--- config.mk ---
export PLATFORM = ihp-sg13g2
export DESIGN_NAME = seg7_scan_driver
export DESIGN_NICKNAME = d
export VERILOG_FILES = /design/src/rtl/seg7_scan_driver.sv
export SDC_FILE = /design/constraint.sdc
export NUM_CORES = 1
export LEC_CHECK = 0
export ABC_CLOCK_PERIOD_IN_PS = 1600
export BUFFER_PORTS_ARGS = -buffer_cell sg13g2_buf_2
export CAP_MARGIN = 20
export CORE_UTILIZATION = 35
export DETAILED_ROUTE_END_ITERATION = 6
export SLEW_MARGIN = 20
export SYNTH_ARGS = -nofsm -noshare
export SYNTH_HDL_FRONTEND = slang
export SYNTH_SLANG_ARGS = --single-unit
--- constraint.sdc ---
create_clock -name clk -period 1.6 [get_ports clk]
set_clock_uncertainty 0.1 [all_clocks]
set_input_delay 0.16 -clock clk [delete_from_list [all_inputs] [get_ports clk]]
set_output_delay 0.16 -clock clk [all_outputs]
set_load 0.02 [all_outputs]
--- src/rtl/seg7_scan_driver.sv ---
// Four-digit multiplexed 7-segment driver. Two binary values (clamped to 99) are converted to BCD
// by a sequential double-dabble. Define SEG7_LEADING_ZERO_BLANK_EN to blank zero tens digits.
module seg7_scan_driver #(
  parameter int SCAN_DIV = 100_000
) (
  input  logic       clk,
  input  logic       reset,
  input  logic [7:0] value_a,
  input  logic [7:0] value_b,
  input  logic       load,
  output logic       busy,
  output logic [6:0] seg,
  output logic [3:0] digit_select,
  output logic [1:0] o_dbg_state
);

  localparam logic [1:0] ST_IDLE   = 2'd0;
  localparam logic [1:0] ST_SHIFT  = 2'd1;
  localparam logic [1:0] ST_COMMIT = 2'd2;

  localparam int CW = (SCAN_DIV > 1) ? $clog2(SCAN_DIV) : 1;
  localparam logic [CW-1:0] SCAN_LAST = CW'(SCAN_DIV - 1);

  logic [1:0]    r_state;
  logic [2:0]    r_shift_cnt;
  logic [15:0]   r_sr_a;
  logic [15:0]   r_sr_b;
  logic [7:0]    r_disp_a;
  logic [7:0]    r_disp_b;
  logic [CW-1:0] r_scan_cnt;
  logic [1:0]    r_digit_idx;
  logic [6:0]    r_seg;
  logic [3:0]    r_digit_select;

  logic [3:0]    w_digit;
  logic          w_blank;
  logic [6:0]    w_enc;

  function automatic logic [7:0] clamp99(input logic [7:0] v);
    return (v > 8'd99) ? 8'd99 : v;
  endfunction

  // Scratch layout is {tens, ones, binary}; one add-3 correction then one left shift.
  function automatic logic [15:0] dd_step(input logic [15:0] s);
    logic [15:0] t;
    t = s;
    if (t[11:8] >= 4'd5)  t[11:8]  = t[11:8] + 4'd3;
    if (t[15:12] >= 4'd5) t[15:12] = t[15:12] + 4'd3;
    return {t[14:0], 1'b0};
  endfunction

  // Conversion FSM. The displayed registers change only in COMMIT.
  always_ff @(posedge clk) begin
    if (reset) begin
      r_state     <= ST_IDLE;
      r_shift_cnt <= 3'd0;
      r_sr_a      <= 16'd0;
      r_sr_b      <= 16'd0;
      r_disp_a    <= 8'd0;
      r_disp_b    <= 8'd0;
    end else begin
      case (r_state)
        ST_IDLE: begin
          if (load) begin
            r_sr_a      <= {8'd0, clamp99(value_a)};
            r_sr_b      <= {8'd0, clamp99(value_b)};
            r_shift_cnt <= 3'd0;
            r_state     <= ST_SHIFT;
          end
        end
        ST_SHIFT: begin
          r_sr_a      <= dd_step(r_sr_a);
          r_sr_b      <= dd_step(r_sr_b);
          r_shift_cnt <= r_shift_cnt + 3'd1;
          if (r_shift_cnt == 3'd7) r_state <= ST_COMMIT;
        end
        ST_COMMIT: begin
          r_disp_a <= r_sr_a[15:8];
          r_disp_b <= r_sr_b[15:8];
          r_state  <= ST_IDLE;
        end
        default: r_state <= ST_IDLE;
      endcase
    end
  end

  // Free-running scan, independent of the conversion FSM.
  always_ff @(posedge clk) begin
    if (reset) begin
      r_scan_cnt  <= '0;
      r_digit_idx <= 2'd0;
    end else if (r_scan_cnt == SCAN_LAST) begin
      r_scan_cnt  <= '0;
      r_digit_idx <= r_digit_idx + 2'd1;
    end else begin
      r_scan_cnt <= r_scan_cnt + 1'b1;
    end
  end

  always_comb begin
    w_digit = 4'd0;
    case (r_digit_idx)
      2'd0: w_digit = r_disp_b[3:0];
      2'd1: w_digit = r_disp_b[7:4];
      2'd2: w_digit = r_disp_a[3:0];
      2'd3: w_digit = r_disp_a[7:4];
      default: w_digit = 4'd0;
    endcase
  end

`ifdef SEG7_LEADING_ZERO_BLANK_EN
  assign w_blank = r_digit_idx[0] && (w_digit == 4'd0);
`else
  assign w_blank = 1'b0;
`endif

  // Active-low segments, bit order g..a.
  always_comb begin
    w_enc = 7'b1111111;
    case (w_digit)
      4'd0: w_enc = 7'b1000000;
      4'd1: w_enc = 7'b1111001;
      4'd2: w_enc = 7'b0100100;
      4'd3: w_enc = 7'b0110000;
      4'd4: w_enc = 7'b0011001;
      4'd5: w_enc = 7'b0010010;
      4'd6: w_enc = 7'b0000010;
      4'd7: w_enc = 7'b1111000;
      4'd8: w_enc = 7'b0000000;
      4'd9: w_enc = 7'b0010000;
      default: w_enc = 7'b1111111;
    endcase
  end

  // seg and digit_select share one register stage so they switch on the same edge.
  always_ff @(posedge clk) begin
    if (reset) begin
      r_seg          <= 7'b1111111;
      r_digit_select <= 4'b1111;
    end else begin
      r_seg          <= w_blank ? 7'b1111111 : w_enc;
      r_digit_select <= ~(4'b0001 << r_digit_idx);
    end
  end

  assign seg          = r_seg;
  assign digit_select = r_digit_select;
  assign busy         = (r_state != ST_IDLE);
  assign o_dbg_state  = r_state;

endmodule

==> metrics, run 1 <==
outcome finished with violations; failing checks max-fanout violations; maxcap violations 0; n_diodes 0; H-tree level count 4; GR Overflow Total 0; vias in the first global route ~3200; die area about 32000 um^2; top post-synthesis cells by area dfrbpq_1 56%, nand2_1 6.9%, a21oi_1 5.4%, nor2_1 5.3%, o21ai_1 3.7%; Synth top area share a little under three fifths; area grow syn2layout 26.3%; clk sinks 83; CTS tree done; P per Cell Area between 500 and 600 nW/um^2; data required time of the worst path around 1.7 ns; Residual DRC 0; final-report hold violation count 0; Die Wd approximately 180 um; setup TNS 0 ns; core area 20100 um^2; wirelength, routed 11.4 mm; Syn Inst Count 432; cell type with the largest total area after synthesis dfrbpq_1; placed cells ~560; final-report setup violation count 0; number of tapcells 0; Tcrit/Tclk final 93.5%; Hold Path Class input pin to register; Fillers 1210; pin count of the biggest net entering global routing 17; Slew HR approximately 88%; Cell Area, Synth between 7000 and 8000 um^2; Cell variety after synth 30; critical path fanouts, max 8; Seq/Total Area, Yosys between 50 and 60%; first-pass GRT wire length between 15 and 20 mm; maximum clock path buffer count 2; CTS root buf buf_8; Tightest Pin Transition 0.296 ns; fin cells between 500 and 600; row cnt 37; Starting Density 36.2%; Total Routing Usage GR 5.09%; fin crit period between 1 and 1.5 ns; max-fanout violation count 1; startpoint types register; Syn Area/Cell approximately 17 um^2; synthesized flop and latch total 83; Initial DRC Count roughly 100; antenna violations before repair 0; RSZ-0062 raised after global routing false; chip height 179 um; PnR worst setup slack around 0.10 ns; vias per cell 5.41; length of the first detailed-routing pass in iterations 4; Worst-path clk slew 0.03 ns; worst slack at placement 0.223 ns; CP arrival about 1.6 ns; clock insertion delay at the later pin of the skew report roughly 0.3 ns; fraction of layout cells with a size suffix above 1 9.76%; CTS Buf Count 17; Setup CP Type register to register; Main synth FF type dfrbpq_1; fin nets 602; f_max around 670 MHz; post-route antenna net violation count 0; yosys warns 1; PortBufs 32; CP max stage delay between 0.3 and 0.4 ns; Worst Setup End Kind register; Placer Congestion about 0.53; slowest cell on the critical path dlygate4sd3_1; I/O pins 33; setup bufs post-CTS 0; cells along the critical path nor2b_1, buf_1, buf_2, a22oi_1, a21oi_1, dlygate4sd3_1; Post-DP HPWL 8.50 mm; wire per inst 19.2 um; Peak VDD IR 9.17 mV; via count 3215; Pleak roughly 730 nW; Slew Limit Fails 0
## synth_stat cells, drive strengths merged, types with 4 or more instances
cell and instances:
inv 14, buf 22, nor3 12, dfrbpq 83
nand2b 11, xnor2 8, nand2 69, a21oi 43
nand4 6, mux4 4, nor2 55, and2 4
nor2b 8, nand3 12, a22oi 16, xor2 13
o21ai 30, or2 5, nor4 4
## placed cells by master (no fill, tap or decap), drive strengths merged
| master | n |
|---|---|
| nand2 | 69 |
| a22oi | 16 |
| nand3b | 2 |
| and4 | 2 |
| tiehi | 83 |
| inv | 27 |
| a21oi | 43 |
| mux4 | 4 |
| nor2b | 8 |
| dfrbpq | 83 |
| and3 | 1 |
| and2 | 4 |
| nand4 | 6 |
| nand2b | 11 |
| o21ai | 30 |
| nand3 | 12 |
| a221oi | 2 |
| buf | 80 |
| a21o | 2 |
| or2 | 5 |
| nor4 | 4 |
| xor2 | 13 |
| xnor2 | 8 |
| nor3 | 12 |
| dlygate4sd3 | 9 |
| nor2 | 55 |
| or3 | 3 |
## kinds of logic after synthesis
kind of cell / share of synthesized area (%)
AOI/OAI and AO/OA: 12.2
xor gates and xnor gates: 4.18
buffers and inverters: 3.61
DFF: 55.8
muxes: 2.09
other: 0.0996
and+or+nand+nor: 22.0
## sequential cells by signal, summed over array words and instances, names as in the netlist
register      count
r_disp_a          8
r_disp_b          8
r_sr_a           16
r_scan_cnt       17
r_shift_cnt       3
seg               7
o_dbg_state       2
r_digit_idx       2
r_sr_b           16
digit_select      4
## final timing paths
kind / from / end / slack (ns) / cells after the start
worst max register to register: o_dbg_state[0] / r_sr_b[4] / 0.10 / 6
worst min-delay path: value_a[0] / r_sr_a[0] / 0.02 / 3
worst max-delay path: o_dbg_state[0] / r_sr_b[4] / 0.10 / 6
worst min register to register: r_sr_b[1] / r_sr_b[1] / 0.20 / 2
## critical path, delay by kind of cell, from the launching register on
| family | cells | cell delay, ns |
|---|---|---|
| DFF | 1 | 0.23 |
| and+or+nand+nor | 1 | 0.15 |
| buffers and inverters | 3 | 0.74 |
| AOI/OAI and AO/OA | 2 | 0.17 |
## metal layers
metal   track usage (%)  wire length [um]  up-vias
Metal3             7.74              4840       37
Metal1                -                 -     1772
Metal2             13.1              6400     1406
Metal5                0                 0        -
Metal4           0.0701               181        0
## through the flow
stage / area, um^2 / util (%) / hold slack (ns) / power, mW
floorplan: 7880 / - / 0.166 / 2.99
global placement: 8230 / 40.9 / 0.181 / 3.05
detailed placement: 8230 / 40.9 / 0.187 / 3.05
CTS: 9200 / 45.7 / 0.00888 / 5.29
global route: 9200 / 45.7 / 0.0121 / 5.41
finish: 9200 / 45.7 / 0.0161 / 5.25
## area by class of cell
cell class / instances / area (um^2) / share of cell area, %
clock inverter: 13 / 70.8 / 0.769
timing repair buffer: 72 / 688 / 7.47
clock buffer: 17 / 749 / 8.14
inverter: 14 / 76.2 / 0.828
sequential: 83 / 4070 / 44.2
multi-input combinational: 312 / 2950 / 32.1
tie: 83 / 602 / 6.54
## where the power goes
part,internal [mW],switching [mW],total (mW)
logic,0.0738,0.113,0.187
clock network,1.52,0.685,2.21
registers,2.84,0.0182,2.86
total,4.43,0.817,5.25
## timing repair
item | 4_1_cts | 5_1_grt
endpoints found under the setup margin | 0 | 2
gates resized for setup | 0 | 3
hold buffers | 9 | 0
endpoints found under the hold margin | 8 | 0
Note: power is estimated with default switching activity, not from simulation.
==> run 2: changes to the inputs <==
--- a/config.mk
+++ b/config.mk
@@ -10,6 +10,7 @@
 export CAP_MARGIN = 20
 export CORE_UTILIZATION = 35
 export DETAILED_ROUTE_END_ITERATION = 6
+export MAX_ROUTING_LAYER = Metal4
 export SLEW_MARGIN = 20
 export SYNTH_ARGS = -nofsm -noshare
 export SYNTH_HDL_FRONTEND = slang
==> run 2 against run 1 <==
Effect of this change: the run still ends with max-fanout violations unresolved; hold slack better by 0.0017 ns; critical path depth unchanged; routed wire length down 0.28%; core utilization unchanged; clock power about the same; first-iteration DRC count up 8.9%; register-to-register slack about the same; largest power group unchanged.
==> metrics, run 2 (synthesis results as in run 1) <==
outcome finished with violations; failing checks max-fanout violations; fraction of layout cells with a size suffix above 1 around 9.8%; Fillers 1210; final-report hold violation count 0; startpoint types register; CTS Buf Count 17; cells along the critical path nor2b_1, buf_1, buf_2, a22oi_1, a21oi_1, dlygate4sd3_1; Slew HR 88.0%; pin count of the biggest net entering global routing 17; chip height 179 um; maximum clock path buffer count 2; H-tree level count 4; f_max 668 MHz; reg2reg start o_dbg_state[0]; first-pass GRT wire length ~19 mm; die area 32200 um^2; Buf+Inv Stages, Crit Path 3; CTS root buf buf_8; delay-heaviest family, CP buffers and inverters; final-report setup violation count 0; crit path capture r_sr_b[4]; Peak VDD IR 9.10 mV; Initial DRC Count 110; setup bufs post-CTS 0; critical path fanouts, max 8; Worst-path clk slew 0.03 ns; number of tapcells 0; Worst Setup End Kind register; Slew Limit Fails 0; R2R Setup Slk 0.10 ns; antenna violations before repair 0; Tcrit/Tclk final 93.5%; Hold Path Class input pin to register; slowest cell on the critical path dlygate4sd3_1; maxcap violations 0; n_diodes 0; area grow syn2layout 26.3%; Residual DRC 0; vias per cell 5.40; Post-DP HPWL 8.50 mm; Setup CP Type register to register; worst setup path startpoint o_dbg_state[0]; clock insertion delay at the later pin of the skew report 0.29 ns; Die Wd 179 um; core area 20100 um^2; vias in the first global route 3267; RSZ-0062 raised after global routing false; fin nets 602; most frequent cells in the layout 83 x dfrbpq_1, 83 x tiehi, 69 x nand2_1; Tightest Pin Transition 0.300 ns; fin cells 594; CP max stage delay between 0.3 and 0.4 ns; P per Cell Area 570 nW/um^2; Total Routing Usage GR approximately 7%; GR Overflow Total 0; Worst Reg-to-Reg Cells 6; length of the first detailed-routing pass in iterations 4; data required time of the worst path 1.68 ns; worst slack at placement about 0.22 ns; largest register by flop count r_scan_cnt; via count 3209; max-fanout violation count 1; Placer Congestion 0.666; wire per inst 19.2 um; CP arrival 1.57 ns; fin crit period 1.50 ns; RR Endpoint r_sr_b[4]; Worst path depth 6; I/O pins 33; Pwr Total 5.25 mW; biggest registers after layout r_scan_cnt (17), r_sr_a (16), r_sr_b (16); wirelength, routed about 11 mm; clk sinks between 80 and 90; post-route antenna net violation count 0; setup TNS 0 ns; CTS tree done; Largest register FFs 17; PnR worst setup slack 0.103 ns; Pleak about 730 nW; Starting Density 36.2%; row cnt 37; placed cells 555; PortBufs 32
run 2: cell counts in the layout (fill, tap and decap cells not counted):
Identical to the previous run, type by type.
run 2: layout make-up:
cell class / count / area, um^2 / area share [%]
flip-flops and latches: 83 / 4070 / 44.2
tie cells: 83 / 602 / 6.54
repair buffers: 72 / 688 / 7.47
clock buffers: 17 / 749 / 8.14
inverters: 14 / 76.2 / 0.828
clock inverters: 13 / 70.8 / 0.769
multi-input cells: 312 / 2950 / 32.1
run 2: power breakdown:
| group | switching [mW] | internal, mW |
|---|---|---|
| Sequential | 0.0183 | 2.84 |
| Clock | 0.679 | 1.52 |
| Combinational | 0.113 | 0.0738 |
run 2: what timing repair did:
item,in CTS,in global routing
setup endpoints to repair,0,2
hold endpoints to repair,8,0
gates resized for setup,0,3
hold buffers,9,0
run 2: how the worst min path moves through the flow:
| stage | from | end | slack, ns | depth (start not counted) |
|---|---|---|---|---|
| finish | value_a[0] | r_sr_a[0] | 0.02 | 3 |
| global route | value_a[0] | r_sr_a[0] | 0.01 | 3 |
| CTS | value_a[0] | r_sr_a[0] | 0.009 | 3 |
| detailed placement | r_sr_b[0] | r_sr_b[0] | 0.19 | 2 |
| global placement | r_sr_b[0] | r_sr_b[0] | 0.18 | 2 |
| floorplan | value_a[2] | r_sr_a[2] | 0.17 | 2 |
run 2: per-stage QoR:
| stage | cell area (um^2) | hold WS [ns] | utilization, % |
|---|---|---|---|
| 6_report | 9200 | 0.0177 | 45.7 |
| 5_1_grt | 9200 | 0.0115 | 45.7 |
| 4_1_cts | 9200 | 0.00888 | 45.7 |
| 3_5_place_dp | 8230 | 0.187 | 40.9 |
| 3_3_place_gp | 8230 | 0.181 | 40.9 |
| 2_1_floorplan | 7880 | 0.166 | - |
run 2: layer usage:
layer	routed length (um)	share of wire [%]	global-route usage [%]	vias to the layer above
Metal1	-	-	-	1773
Metal2	6340	56	13.1	1387
Metal3	4810	42	7.79	49
Metal4	233	2.0	0.0701	0
Metal5	0	0	-	-
run 2: worst min-delay path, cell delays in order:
cell and delay [ns]:
buf_2 0.06, o21ai_1 0.10, a21oi_1 0.06
==> run 3: changes to the inputs <==
--- a/config.mk
+++ b/config.mk
@@ -11,6 +11,7 @@
 export CORE_UTILIZATION = 35
 export DETAILED_ROUTE_END_ITERATION = 6
 export MAX_ROUTING_LAYER = Metal4
+export PLACE_DENSITY = 0.64
 export SLEW_MARGIN = 20
 export SYNTH_ARGS = -nofsm -noshare
 export SYNTH_HDL_FRONTEND = slang
==> run 3 against run 2 <==
Effect of this change: the flow still finishes with violations (max-fanout violations); final cell count shrank 0.17%; hold slack improved by 0.031 ns; register-to-register slack better by 0.12 ns; flip-flop and latch count unchanged; maximum frequency grew 8.8%; combinational power is essentially flat; core utilization is 0.072 points lower; sequential power about the same; clock-buffer cell count unchanged; critical path type unchanged; largest cell class unchanged.
==> metrics, run 3 (synthesis results as in run 1) <==
I/O pins 33; CTS tree done; fin util 45.6%; Worst-path clk slew around 0.030 ns; RR Endpoint r_scan_cnt[11]; data required time of the worst path 1.67 ns; startpoint types register; fin nets between 600 and 700; Residual DRC 0; f_max about 730 MHz; post-route antenna net violation count 0; CTS root buf buf_8; delay-heaviest family, CP simple AND/OR/NAND/NOR gates; fin crit period 1.38 ns; Total Routing Usage GR 6.96%; CP max stage delay 0.26 ns; Setup CP Type register to register; PortBufs 32; row cnt 37; Largest register FFs 17; failing checks max-fanout violations; critical path fanouts, max 6; biggest registers after layout r_scan_cnt (17), r_sr_a (16), r_sr_b (16); Worst Reg-to-Reg Cells 6; core area slightly above 20000 um^2; Sw Pwr slightly above 800 uW; die area 32200 um^2; Hold Path Class input pin to register; outcome finished with violations; setup bufs post-CTS 0; maxcap violations 0; maximum clock path buffer count 2; final-report hold violation count 0; reg2reg start r_scan_cnt[0]; Metal2 WL 6.20 mm; H-tree level count 4; RSZ-0062 raised after global routing false; number of tapcells 0; vias per cell 5.33; P_int 4.43 mW; GR Overflow Total 0; Starting Density 36.2%; CP arrival 1.45 ns; wire per inst 19.0 um; Slew HR 87.5%; Peak VDD IR between 9 and 10 mV; Post-DP HPWL approximately 8.5 mm; sw frac 15.4%; Worst Setup End Kind register; final-report setup violation count 0; CTS Buf Count 17; part of the power in registers 54.6%; n_diodes 0; setup TNS 0 ns; slowest cell on the critical path nor4_2; fraction of layout cells with a size suffix above 1 9.11%; Worst path depth 6; Initial DRC Count 151; Placer Congestion 0.659; Pleak between 700 and 800 nW; combinational share of power 3.5%; P per Cell Area about 570 nW/um^2; antenna violations before repair 0; R2R Setup Slk 0.22 ns; chip height 179 um; cells along the critical path nand4_1, nor4_2, buf_1, nand4_1, xor2_1, nor2_2; DR WL Metal3 4.95 mm; clk sinks 83; most frequent cells in the layout 83 x dfrbpq_1, 83 x tiehi, 69 x nand2_1; pin count of the biggest net entering global routing 17; final hold slack between 0.04 and 0.05 ns; Top Layer Used Metal4; Tightest Pin Transition 0.313 ns; vias in the first global route 3327; area grow syn2layout 26.1%; via count about 3200; worst setup path startpoint r_scan_cnt[0]; CTS-repair resized insts 0; Slew Limit Fails 0; Die Wd 179 um; Top cell by count, worst path nand4_1; wirelength, routed between 10 and 15 mm; clock insertion delay at the later pin of the skew report between 0.2 and 0.3 ns; first-pass GRT wire length 18.9 mm; length of the first detailed-routing pass in iterations 4; Tcrit/Tclk final 86.0%; Buf+Inv Stages, Crit Path 1; Clk network pwr share about two fifths; largest register by flop count r_scan_cnt; crit path capture r_scan_cnt[11]; routed wl Metal4 119 um; max-fanout violation count 1
-- run 3: cell count changes in the layout (fill, tap and decap cells not counted) --
cell / change
buf_2: -4
buf_1: +3
-- run 3: stage by stage --
| step | power [mW] | setup slack [ns] | area (um^2) | instances |
|---|---|---|---|---|
| 2_1_floorplan | 2.99 | 0.373 | 7880 | 514 |
| 3_3_place_gp | 3.05 | 0.275 | 8220 | 554 |
| 3_5_place_dp | 3.05 | 0.226 | 8220 | 554 |
| 4_1_cts | 5.29 | 0.213 | 9190 | 593 |
| 5_1_grt | 5.39 | 0.0769 | 9190 | 593 |
| 6_report | 5.24 | 0.225 | 9190 | 593 |
-- run 3: worst register-to-register path: cells and delay by family (launching register included) --
kind	cells	stage delay, ns
flip-flops	1	0.24
buffers and inverters	1	0.17
AND/OR/NAND/NOR	4	0.63
XOR/XNOR	1	0.13
-- run 3: power groups by stage --
stage / logic, mW / registers, mW / clock network, mW
floorplan: 0.108 / 2.88 / 0
CTS: 0.183 / 2.86 / 2.25
finish: 0.185 / 2.86 / 2.20
global route: 0.210 / 2.86 / 2.32
detailed placement: 0.169 / 2.88 / 0
global placement: 0.166 / 2.88 / 0
-- run 3: what timing repair did --
| item | in CTS | in global routing |
|---|---|---|
| hold buffers | 9 | 0 |
| hold endpoints to repair | 10 | 0 |
| endpoints found under the setup margin | 0 | 0 |
-- run 3: metal layers --
metal | vias up | track usage [%]
Metal2 | 1366 | 12.5
Metal3 | 26 | 8.04
Metal4 | 0 | 0
Metal1 | 1769 | -
Metal5 | - | -
-- run 3: how the worst min path moves through the flow --
stage | startpoint | end | slack [ns] | depth (start not counted)
after detailed placement | r_sr_b[0] | r_sr_b[0] | 0.19 | 2
after global placement | r_sr_b[0] | r_sr_b[0] | 0.18 | 2
after global routing | load | r_sr_a[0] | 0.06 | 4
after floorplan | value_a[2] | r_sr_a[2] | 0.17 | 2
final | value_a[6] | r_sr_a[6] | 0.05 | 3
after CTS | load | r_sr_a[0] | 0.04 | 4
-- run 3: area by class of cell --
class	count	area [um^2]
Inverter	14	76.2
Clock inverter	13	70.8
Clock buffer	17	749
Timing Repair Buffer	71	673
Fill cell	1210	10900
Multi-Input combinational cell	312	2950
Tie cell	83	602
Sequential cell	83	4070
